## config.mk

```make
export PLATFORM = asap7
export DESIGN_NAME = addsub_sequencer
export DESIGN_NICKNAME = d
export VERILOG_FILES = /design/src/rtl/addsub_sequencer.sv
export SDC_FILE = /design/constraint.sdc
export NUM_CORES = 1
export LEC_CHECK = 0
export ABC_AREA = 0
export BUFFER_PORTS_ARGS = -buffer_cell BUFx2_ASAP7_75t_R
export CAP_MARGIN = 40
export CORE_MARGIN = 1.5
export CORE_UTILIZATION = 35
export CORNER = BC
export CTS_CLUSTER_SIZE = 8
export DETAILED_ROUTE_END_ITERATION = 10
export GPL_TIMING_DRIVEN = 0
export MAX_ROUTING_LAYER = M5
export SLEW_MARGIN = 20
export SYNTH_ARGS = -nofsm -noshare
export SYNTH_HDL_FRONTEND = slang
export SYNTH_SLANG_ARGS = --single-unit
export TNS_END_PERCENT = 20
```

## constraint.sdc

```tcl
# times in ps, capacitances in fF
create_clock -name clk -period 300 [get_ports clk]
set_input_delay 60 -clock clk [delete_from_list [all_inputs] [get_ports clk]]
set_output_delay 60 -clock clk [all_outputs]
set_load 1 [all_outputs]
```

## src/rtl/addsub_sequencer.sv

```systemverilog
// addsub_sequencer: drives a register-file port to perform one add/subtract
// request at a time (read two sources, compute, write back, report flags).
module addsub_sequencer #(
    parameter int DATA_W     = 16,
    parameter int ADDR_W     = 4,
    parameter bit PROTECT_R0 = 1'b0
) (
    input  logic              clk,
    input  logic              reset,
    input  logic              req_valid,
    output logic              req_ready,
    input  logic              req_op,
    input  logic [ADDR_W-1:0] req_rs_a,
    input  logic [ADDR_W-1:0] req_rs_b,
    input  logic [ADDR_W-1:0] req_rd,
    output logic [ADDR_W-1:0] srcRegA,
    output logic [ADDR_W-1:0] srcRegB,
    input  logic [DATA_W-1:0] outBusA,
    input  logic [DATA_W-1:0] outBusB,
    output logic              regWrite,
    output logic [ADDR_W-1:0] destReg,
    output logic [DATA_W-1:0] writeData,
    output logic              done,
    output logic [DATA_W-1:0] result,
    output logic              flag_c,
    output logic              flag_v,
    output logic              flag_z
);
    typedef enum logic [1:0] {IDLE, READ, EXEC, WRITE} state_t;

    state_t            r_state, w_next;
    logic              r_op;
    logic [ADDR_W-1:0] r_rd;
    logic [DATA_W-1:0] r_op_a, r_op_b;
    logic [DATA_W-1:0] w_b, w_res;
    logic [DATA_W:0]   w_sum;
    logic              w_v;

    always_ff @(posedge clk or negedge reset)
        if (!reset) r_state <= IDLE;
        else        r_state <= w_next;

    always_comb begin
        w_next    = r_state;
        req_ready = 1'b0;
        regWrite  = 1'b0;
        done      = 1'b0;
        unique case (r_state)
            IDLE: begin
                req_ready = 1'b1;
                if (req_valid) w_next = READ;
            end
            READ: w_next = EXEC;
            EXEC: w_next = WRITE;
            WRITE: begin
                w_next   = IDLE;
                done     = 1'b1;
                regWrite = !(PROTECT_R0 && destReg == '0);
            end
        endcase
    end

    // Subtract is A + ~B + 1, so carry out means "no borrow".
    assign w_b   = r_op ? ~r_op_b : r_op_b;
    assign w_sum = {1'b0, r_op_a} + {1'b0, w_b} + (DATA_W+1)'(r_op);
    assign w_res = w_sum[DATA_W-1:0];
    assign w_v   = (r_op_a[DATA_W-1] == w_b[DATA_W-1]) && (w_res[DATA_W-1] != r_op_a[DATA_W-1]);

    always_ff @(posedge clk or negedge reset) begin
        if (!reset) begin
            r_op      <= 1'b0;
            r_rd      <= '0;
            r_op_a    <= '0;
            r_op_b    <= '0;
            srcRegA   <= '0;
            srcRegB   <= '0;
            destReg   <= '0;
            writeData <= '0;
            result    <= '0;
            flag_c    <= 1'b0;
            flag_v    <= 1'b0;
            flag_z    <= 1'b0;
        end else begin
            if (r_state == IDLE && req_valid) begin
                r_op    <= req_op;
                r_rd    <= req_rd;
                srcRegA <= req_rs_a;
                srcRegB <= req_rs_b;
            end
            if (r_state == READ) begin
                r_op_a <= outBusA;
                r_op_b <= outBusB;
            end
            if (r_state == EXEC) begin
                destReg   <= r_rd;
                writeData <= w_res;
                result    <= w_res;
                flag_c    <= w_sum[DATA_W];
                flag_v    <= w_v;
                flag_z    <= (w_res == '0);
            end
        end
    end
endmodule

```

==> flow_summary.json, run 1 <==
{
  "htree_levels": 3,
  "m3_length_um": 702,
  "die_w_um": 17.3,
  "async_flop_share": 1.00,
  "grt_max_degree": 36,
  "seqCellArea_sq_um": 26.5,
  "track_usage": 0.0825,
  "grt_setup_unrepaired": "yes",
  "worstSetupEndpointType": "flop",
  "startpoint_type": "flop",
  "die_height_um": 17.3,
  "cts_hold_buf": 0,
  "r2r_start": "r_op",
  "synth.avg_cell_area_sq_um": 0.136,
  "totalWireLength_um": 1530,
  "tightest_slew_ps": 64.4,
  "fin_nets": 759,
  "grt_pass1_vias": 4945,
  "io_pins": 98,
  "violations": "setup timing",
  "multiInputGateArea_sq_um": 37.6,
  "clockBufferDepth": 2,
  "setup.worst_path.class": "flop to flop",
  "report.final.hold_viol_count": 0,
  "cts-buffers-inserted": 9,
  "period_minus_slack_ps": 320,
  "antenna_cells": 0,
  "fin_ws_ps": -20.4,
  "cts_tree": "done",
  "overflow": 0,
  "synth_comb_area_leader": "compound AO/OA/AOI/OAI gates",
  "worstPathMaxFanout": 5,
  "fin_skew_ps": 2.99,
  "routed-via-count": 5083,
  "maxCapViolCount": 0,
  "finish.utilization": 0.441,
  "firstDrtPassIters": 3,
  "cts.sinks": 70,
  "die-area_sq_um": 298,
  "grt_pass1_wl_um": 2440,
  "hp-class": "input pin to asynchronous set/reset pin",
  "synth_compound_area_frac": 0.231,
  "ys_warn_count": 1,
  "synth_cells": 521,
  "core_area_sq_um": 199,
  "rows": 52,
  "synth_fa_ha_area_frac": 0.00472,
  "drive_gt1_frac": 0.417,
  "dr_wl_m4_um": 96,
  "portBuffers": 97,
  "stdcell_area_sq_um": 87.8,
  "arrival_ps": 355,
  "period_share": 1.07,
  "drt_iter0_markers": 131,
  "nFillCells": 1069,
  "initial_core_util": 0.356,
  "gp_congestion": 0.588,
  "postPlaceCellArea_sq_um": 85.2,
  "drc": 0,
  "syn2layout_area_growth_pct": 23.6,
  "synth.area.top_cells": "DFFASRHQNx1 37%, XNOR2x2 8.3%, AO21x1 7.5%",
  "clock.fmax_mhz": 3120,
  "setup_viol": 2,
  "wl_per_cell_um": 1.87,
  "yosys.area.top_type_share": 0.373,
  "ant_nets": 0,
  "ys_seq_elements": 70,
  "drv_slew": 0,
  "cts.clk_slew.worst_paths_ps": 18,
  "yosys.cell_types.count": 42,
  "clock_latency_ps": 49,
  "timing.setup.tns_ps": -24.2,
  "yosysSeqAreaShare": 0.373,
  "relSlewSlack": 0.799,
  "required_ps": 335,
  "synth_area_sq_um": 71.1,
  "yosysTopAreaCell": "DFFASRHQNx1",
  "cts-root-buf": "BUFx4",
  "worstSetupStartpoint": "r_op",
  "synth_simple_gate_area_frac": 0.172,
  "synthXorXnorAreaFrac": 0.119,
  "wl_m2_um": 645,
  "outcome": "finished with violations",
  "routed.top_layer": "M5",
  "dp_hpwl_um": 1240,
  "fin_hold_ws_ps": 15.2,
  "via_per_inst": 6.21,
  "ys.flop_type": "DFFASRHQNx1"
}
## metrics by stage
step / worst slack, ps / std cells
floorplan: -36.1 / 590
detailed placement: -52.1 / 793
finish: -20.4 / 819
global placement: -53.6 / 791
CTS: -28.9 / 820
global route: -31.7 / 819
## area by class of cell
type,instances,area share
Buffer,51,0.0505
Clock buffer,11,0.0139
Clock inverter,5,0.00797
Inverter,57,0.0295
Multi-Input combinational cell,341,0.428
Sequential cell,70,0.302
Tap cell,104,0.0345
Tie cell,70,0.0349
Timing Repair Buffer,110,0.0988
## kinds of logic (layout without fill, tap and decap cells)
group | after synthesis | count (layout)
simple gates | 134 | 134
other cells | 1 | 70
compound gates | 153 | 153
buf+inv | 109 | 234
fa+ha+maj | 2 | 2
flops | 70 | 70
xor+xnor | 52 | 52
## synthesized netlist by cell type, types with 2 or more instances
master and count:
NAND2x1 27, BUFx2 40, OR3x1 13, XOR2x2 5, OR4x1 4, DFFASRHQNx1 70, AND2x2 9, OA211x2 23
XNOR2x2 37, AO21x1 61, NAND3x1 3, NOR2x1 60, OA21x2 29, AOI21x1 15, AO22x1 2, AOI211x1 5
BUFx6f 2, OR2x2 6, INVx1 56, BUFx12f 2, BUFx3 8, OAI22x1 2, XNOR2x1 10, OAI21x1 7
AND3x1 5, AND5x1 4
## registers in the layout, summed over array words and instances, names as in the netlist
name and flops:
flag_v 1, flag_z 1, result 16, r_op_a 16
destReg 4, flag_c 1, r_op 1, srcRegA 4
r_rd 4, r_op_b 16, r_state 2, srcRegB 4
## worst max-delay path, stage by stage, from the launching register on
cell and delay (ps):
DFFASRHQNx1 48, BUFx12 23, BUFx12f 13, NAND2x2 6, OA21x2 20, FAx1 17
BUFx3 20, NAND2x2 8, OAI21x1 14, AO21x2 27, AOI21x1 11, OA211x2 21
AND5x1 29, AND5x1 27, AO32x2 21
## routing by layer
layer	up-vias	global-route usage
M7	-	-
M6	0	-
M5	0	0.0292
M4	71	0.0176
M3	237	0.118
M2	2780	0.147
M1	1995	-
## placed cells by master, fill, tap and decap left out, types with 2 or more instances in the layout
cell type / n
OAI22x1: 2
AND2x2: 9
AND3x1: 5
AO22x1: 2
BUFx12: 2
OA211x2: 23
BUFx2: 138
OR4x1: 4
OAI21x1: 7
BUFx3: 18
BUFx12f: 2
AOI21x1: 15
NAND2x2: 2
TIEHIx1: 70
OA21x2: 29
OR3x1: 13
BUFx4: 9
INVx5: 2
XOR2x2: 5
AND5x1: 4
BUFx16f: 2
INVx1: 56
OR2x2: 6
NAND2x1: 25
AOI211x1: 5
AO21x1: 61
XNOR2x1: 10
XNOR2x2: 37
DFFASRHQNx1: 70
NAND3x1: 3
NOR2x1: 60
INVx4: 2
## worst paths after layout
check | end | slack (ps) | cells after the start
worst min register to register | flag_v | 40 | 1
worst max-delay path | flag_z | -20 | 14
min in group clk | srcRegB[2] | 21 | 2
worst max register to register | flag_z | -20 | 14
max in group asynchronous | r_op_a[12] | 233 | 2
worst min-delay path | result[10] | 15 | 1
## what timing repair did
| action | in CTS | in global routing |
|---|---|---|
| endpoints found under the setup margin | 6 | 8 |
| setup buffers | 11 | 0 |
| resized for setup | 1 | 1 |
| pin swaps | 16 | 3 |
Power of run 1 is not shown: default switching activity piles up to over one toggle a cycle in this logic, so the estimate is an artifact.
==> run 2, diff against run 1 <==
- RECOVER_POWER: default -> 25
==> run 2 against run 1 <==
  * The run still ends with setup timing unresolved
  * Core utilization decreased by 0.25 points
  * Register-to-register slack hardly changed
  * Setup slack stayed put
  * Clock skew did not move
  * Final cell count stayed put
  * Count of clock-buffer cells in the layout unchanged
  * Global-route usage unchanged
  * Worst hold slack worse by 4.0 ps
  * Sequential share of layout area grew 0.17 points
==> flow_summary.json, run 2 (synthesized netlist as in run 1, its figures left out) <==
{
  "wl_per_cell_um": 1.87,
  "rows": 52,
  "startpoint_type": "flop",
  "worstPathMaxFanout": 5,
  "cts.clk_slew.worst_paths_ps": 18,
  "reg_top3": "r_op_a (16), r_op_b (16), result (16)",
  "maxCapViolCount": 0,
  "totalWireLength_um": 1530,
  "arrival_ps": 355,
  "period_share": 1.07,
  "cts.sinks": 70,
  "clock.fmax_mhz": 3120,
  "fin_cells": 819,
  "dp_hpwl_um": 1240,
  "cts-buffers-inserted": 9,
  "portBuffers": 97,
  "die-area_sq_um": 298,
  "final_cell_mix": "140 x BUFx2, 70 x DFFASRHQNx1, 70 x TIEHIx1",
  "timing.setup.tns_ps": -24.2,
  "antenna_cells": 0,
  "worstSetupEndpointType": "flop",
  "fin_nets": 759,
  "via_per_inst": 6.21,
  "syn2layout_area_growth_pct": 22.9,
  "place_inst": 793,
  "fin_skew_ps": 2.99,
  "core_area_sq_um": 199,
  "track_usage": 0.0825,
  "io_pins": 98,
  "outcome": "finished with violations",
  "drt_iter0_markers": 131,
  "overflow": 0,
  "report.final.hold_viol_count": 0,
  "violations": "setup timing",
  "clock_latency_ps": 49,
  "setup.worst_path.class": "flop to flop",
  "ant_nets": 0,
  "fin_hold_ws_ps": 11.2,
  "grt_pass1_wl_um": 2440,
  "hp-class": "input pin to asynchronous set/reset pin",
  "grt_max_degree": 36,
  "required_ps": 335,
  "relSlewSlack": 0.610,
  "routed-via-count": 5086,
  "period_minus_slack_ps": 320,
  "drc": 0,
  "tightest_slew_ps": 125,
  "die_height_um": 17.3,
  "cts_tree": "done",
  "cts_hold_buf": 0,
  "grt_pass1_vias": 4945,
  "grt_setup_unrepaired": "yes",
  "setup_viol": 2,
  "firstDrtPassIters": 3,
  "final_common_cell": "BUFx2",
  "drv_slew": 0,
  "htree_levels": 3,
  "gp_congestion": 0.588,
  "fin_ws_ps": -20.4,
  "cts-root-buf": "BUFx4",
  "clockBufferDepth": 2,
  "drive_gt1_frac": 0.417,
  "initial_core_util": 0.356,
  "die_w_um": 17.3
}
## run 2: timing repair
action,in CTS,in global routing
setup buffers,11,0
gates resized for setup,1,1
pin swaps,16,3
setup endpoints to repair,6,8
cloned,0,0
## run 2: worst paths after layout
| path | from | end | slack, ps | cells after the start |
|---|---|---|---|---|
| max | r_op | flag_z | -20 | 14 |
| min | reset | result[10] | 11 | 1 |
| max reg2reg | r_op | flag_z | -20 | 14 |
| min reg2reg | flag_v | flag_v | 40 | 1 |
| max in group asynchronous | reset | r_op_a[12] | 209 | 2 |
| min in group clk | req_rs_b[2] | srcRegB[2] | 21 | 2 |
## run 2: metal layers
| metal | vias up | routed length, um | global-route usage | share of wire |
|---|---|---|---|---|
| M1 | 1995 | - | - | - |
| M2 | 2782 | 645 | 0.147 | 0.42 |
| M3 | 238 | 702 | 0.118 | 0.46 |
| M4 | 71 | 96 | 0.0176 | 0.063 |
| M5 | 0 | 89 | 0.0292 | 0.058 |
| M6 | 0 | 0 | - | 0 |
| M7 | - | 0 | - | 0 |
## run 2: critical path: stages, from the launching register on
cell	delay [ps]
DFFASRHQNx1	48
BUFx12	23
BUFx12f	13
NAND2x2	6
OA21x2	20
FAx1	17
BUFx3	20
NAND2x2	8
OAI21x1	14
AO21x2	27
AOI21x1	11
OA211x2	21
AND5x1	29
AND5x1	27
AO32x2	21
## run 2: final cells by class
class / instances / area (sq um)
Sequential cell: 70 / 26.5
Clock inverter: 5 / 0.700
Timing Repair Buffer: 110 / 8.18
Buffer: 51 / 4.43
Fill cell: 1075 / 112
Clock buffer: 11 / 1.22
Tap cell: 104 / 3.03
Multi-Input combinational cell: 341 / 37.6
Tie cell: 70 / 3.06
Inverter: 57 / 2.60
## run 2: per-stage QoR
stage	utilization	worst slack, ps	instance area (sq um)
global route	0.438	-31.7	87.3
global placement	0.424	-53.6	84.5
floorplan	-	-36.1	74.4
detailed placement	0.427	-52.1	85.2
CTS	0.442	-28.9	88.1
finish	0.438	-20.4	87.3
Power of run 2 is left out for the same reason.
==> run 3, diff against run 2 <==
- BUFFER_PORTS_ARGS: -buffer_cell BUFx2_ASAP7_75t_R -> -buffer_cell BUFx3_ASAP7_75t_R
- CTS_CLUSTER_SIZE: 8 -> 25
- REMOVE_ABC_BUFFERS: default -> 1
==> run 3 against run 2 <==
  * The flow still finishes with violations (setup timing)
  * First-iteration DRC count shrank 21%
  * Global-route usage shrank 0.73 points
  * Maximum frequency shrank 2.0%
  * Critical endpoint unchanged
==> flow_summary.json, run 3 (synthesized netlist as in run 1, its figures left out) <==
{
  "outcome": "finished with violations",
  "violations": "setup timing",
  "fin_skew_ps": 3.38,
  "maxCapViolCount": 0,
  "setup_viol": 4,
  "wl_m2_um": 578,
  "cts.sinks": 70,
  "grt_pass1_wl_um": 2270,
  "wl_per_cell_um": 1.81,
  "period_share": 1.09,
  "clock_latency_ps": 48,
  "die_w_um": 17.3,
  "gp_congestion": 0.553,
  "rows": 52,
  "reg2reg_depth": 11,
  "firstDrtPassIters": 4,
  "antenna_cells": 0,
  "report.final.hold_viol_count": 0,
  "timing.setup.tns_ps": -46.4,
  "setup.worst_path.class": "flop to flop",
  "syn2layout_area_growth_pct": 20.7,
  "cts-root-buf": "BUFx4",
  "die-area_sq_um": 298,
  "portBuffers": 97,
  "r2r_start": "r_op",
  "totalWireLength_um": 1410,
  "arrival_ps": 363,
  "drv_slew": 0,
  "multiInputGateArea_sq_um": 37.6,
  "m3_length_um": 675,
  "worstPathMaxFanout": 5,
  "fin_nets": 716,
  "overflow": 0,
  "hp-class": "input pin to asynchronous set/reset pin",
  "ant_nets": 0,
  "cts.clk_slew.worst_paths_ps": 17,
  "tightest_slew_ps": 164,
  "cts-buffers-inserted": 9,
  "relSlewSlack": 0.488,
  "routed-via-count": 4911,
  "seqCellArea_sq_um": 26.5,
  "drc": 0,
  "track_usage": 0.0751,
  "drt_iter0_markers": 104,
  "grt_pass1_vias": 4648,
  "clock.fmax_mhz": 3060,
  "dr_wl_m4_um": 74,
  "core_area_sq_um": 199,
  "final_cell_mix": "110 x BUFx3, 70 x DFFASRHQNx1, 70 x TIEHIx1",
  "cts_tree": "done",
  "required_ps": 336,
  "grt_setup_unrepaired": "yes",
  "clockBufferDepth": 2,
  "startpoint_type": "flop",
  "via_per_inst": 6.33,
  "die_height_um": 17.3,
  "htree_levels": 3,
  "fin_ws_ps": -27.1,
  "cts_hold_buf": 0,
  "final_common_cell": "BUFx3",
  "r2r_slack_ps": -27,
  "reg_top3": "r_op_a (16), r_op_b (16), result (16)",
  "drive_gt1_frac": 0.379,
  "grt_max_degree": 47,
  "timing.rr.end": "flag_z",
  "nFillCells": 1035,
  "period_minus_slack_ps": 327,
  "dp_hpwl_um": 1070,
  "initial_core_util": 0.356,
  "io_pins": 98,
  "worstSetupEndpointType": "flop"
}
## run 3: per-layer routing
layer	GRT usage	part of all wire	vias up
M7	-	0	-
M6	-	0	0
M5	0.0289	0.057	0
M4	0.0141	0.053	65
M3	0.113	0.48	206
M2	0.127	0.41	2732
M1	-	-	1908
## run 3: what timing repair did
item	4_1_cts	5_1_grt
endpoints found under the hold margin	0	0
setup buffers	14	2
cloned	1	0
gates resized for setup	5	1
setup endpoints to repair	12	8
pin swaps	15	5
## run 3: critical path, stage by stage (launching register included)
cell	delay, ps
DFFASRHQNx1	53
BUFx12	26
XOR2x2	27
FAx1	22
OR2x2	24
MAJx2	22
AO21x2	24
AOI211x1	11
OA211x2	21
AND5x1	30
AND5x1	28
AO32x2	21
## run 3: how the worst max path moves through the flow
stage               from     end  depth (start not counted)
floorplan           r_op  flag_z                         10
global placement    r_op  flag_z                         10
detailed placement  r_op  flag_z                         12
CTS                 r_op  flag_z                         12
global route        r_op  flag_z                         11
finish              r_op  flag_z                         11
## run 3: per-stage QoR
step	util	cells	cell area (sq um)	setup WS, ps	hold WS (ps)
2_1_floorplan	-	538	69.7	-116	38.0
3_3_place_gp	0.407	739	81.2	-155	39.9
3_5_place_dp	0.413	744	82.4	-65.2	41.0
4_1_cts	0.432	775	86.1	-33.8	14.3
5_1_grt	0.430	776	85.8	-38.6	17.6
6_report	0.430	776	85.8	-27.1	19.3
## run 3: final cells by class
class | instances | share of cell area
Tap cell | 104 | 0.0354
Clock inverter | 3 | 0.00323
Sequential cell | 70 | 0.309
Tie cell | 70 | 0.0357
Timing Repair Buffer | 118 | 0.128
Multi-Input combinational cell | 341 | 0.438
Clock buffer | 13 | 0.0197
Inverter | 57 | 0.0303
Power of run 3 is left out for the same reason.
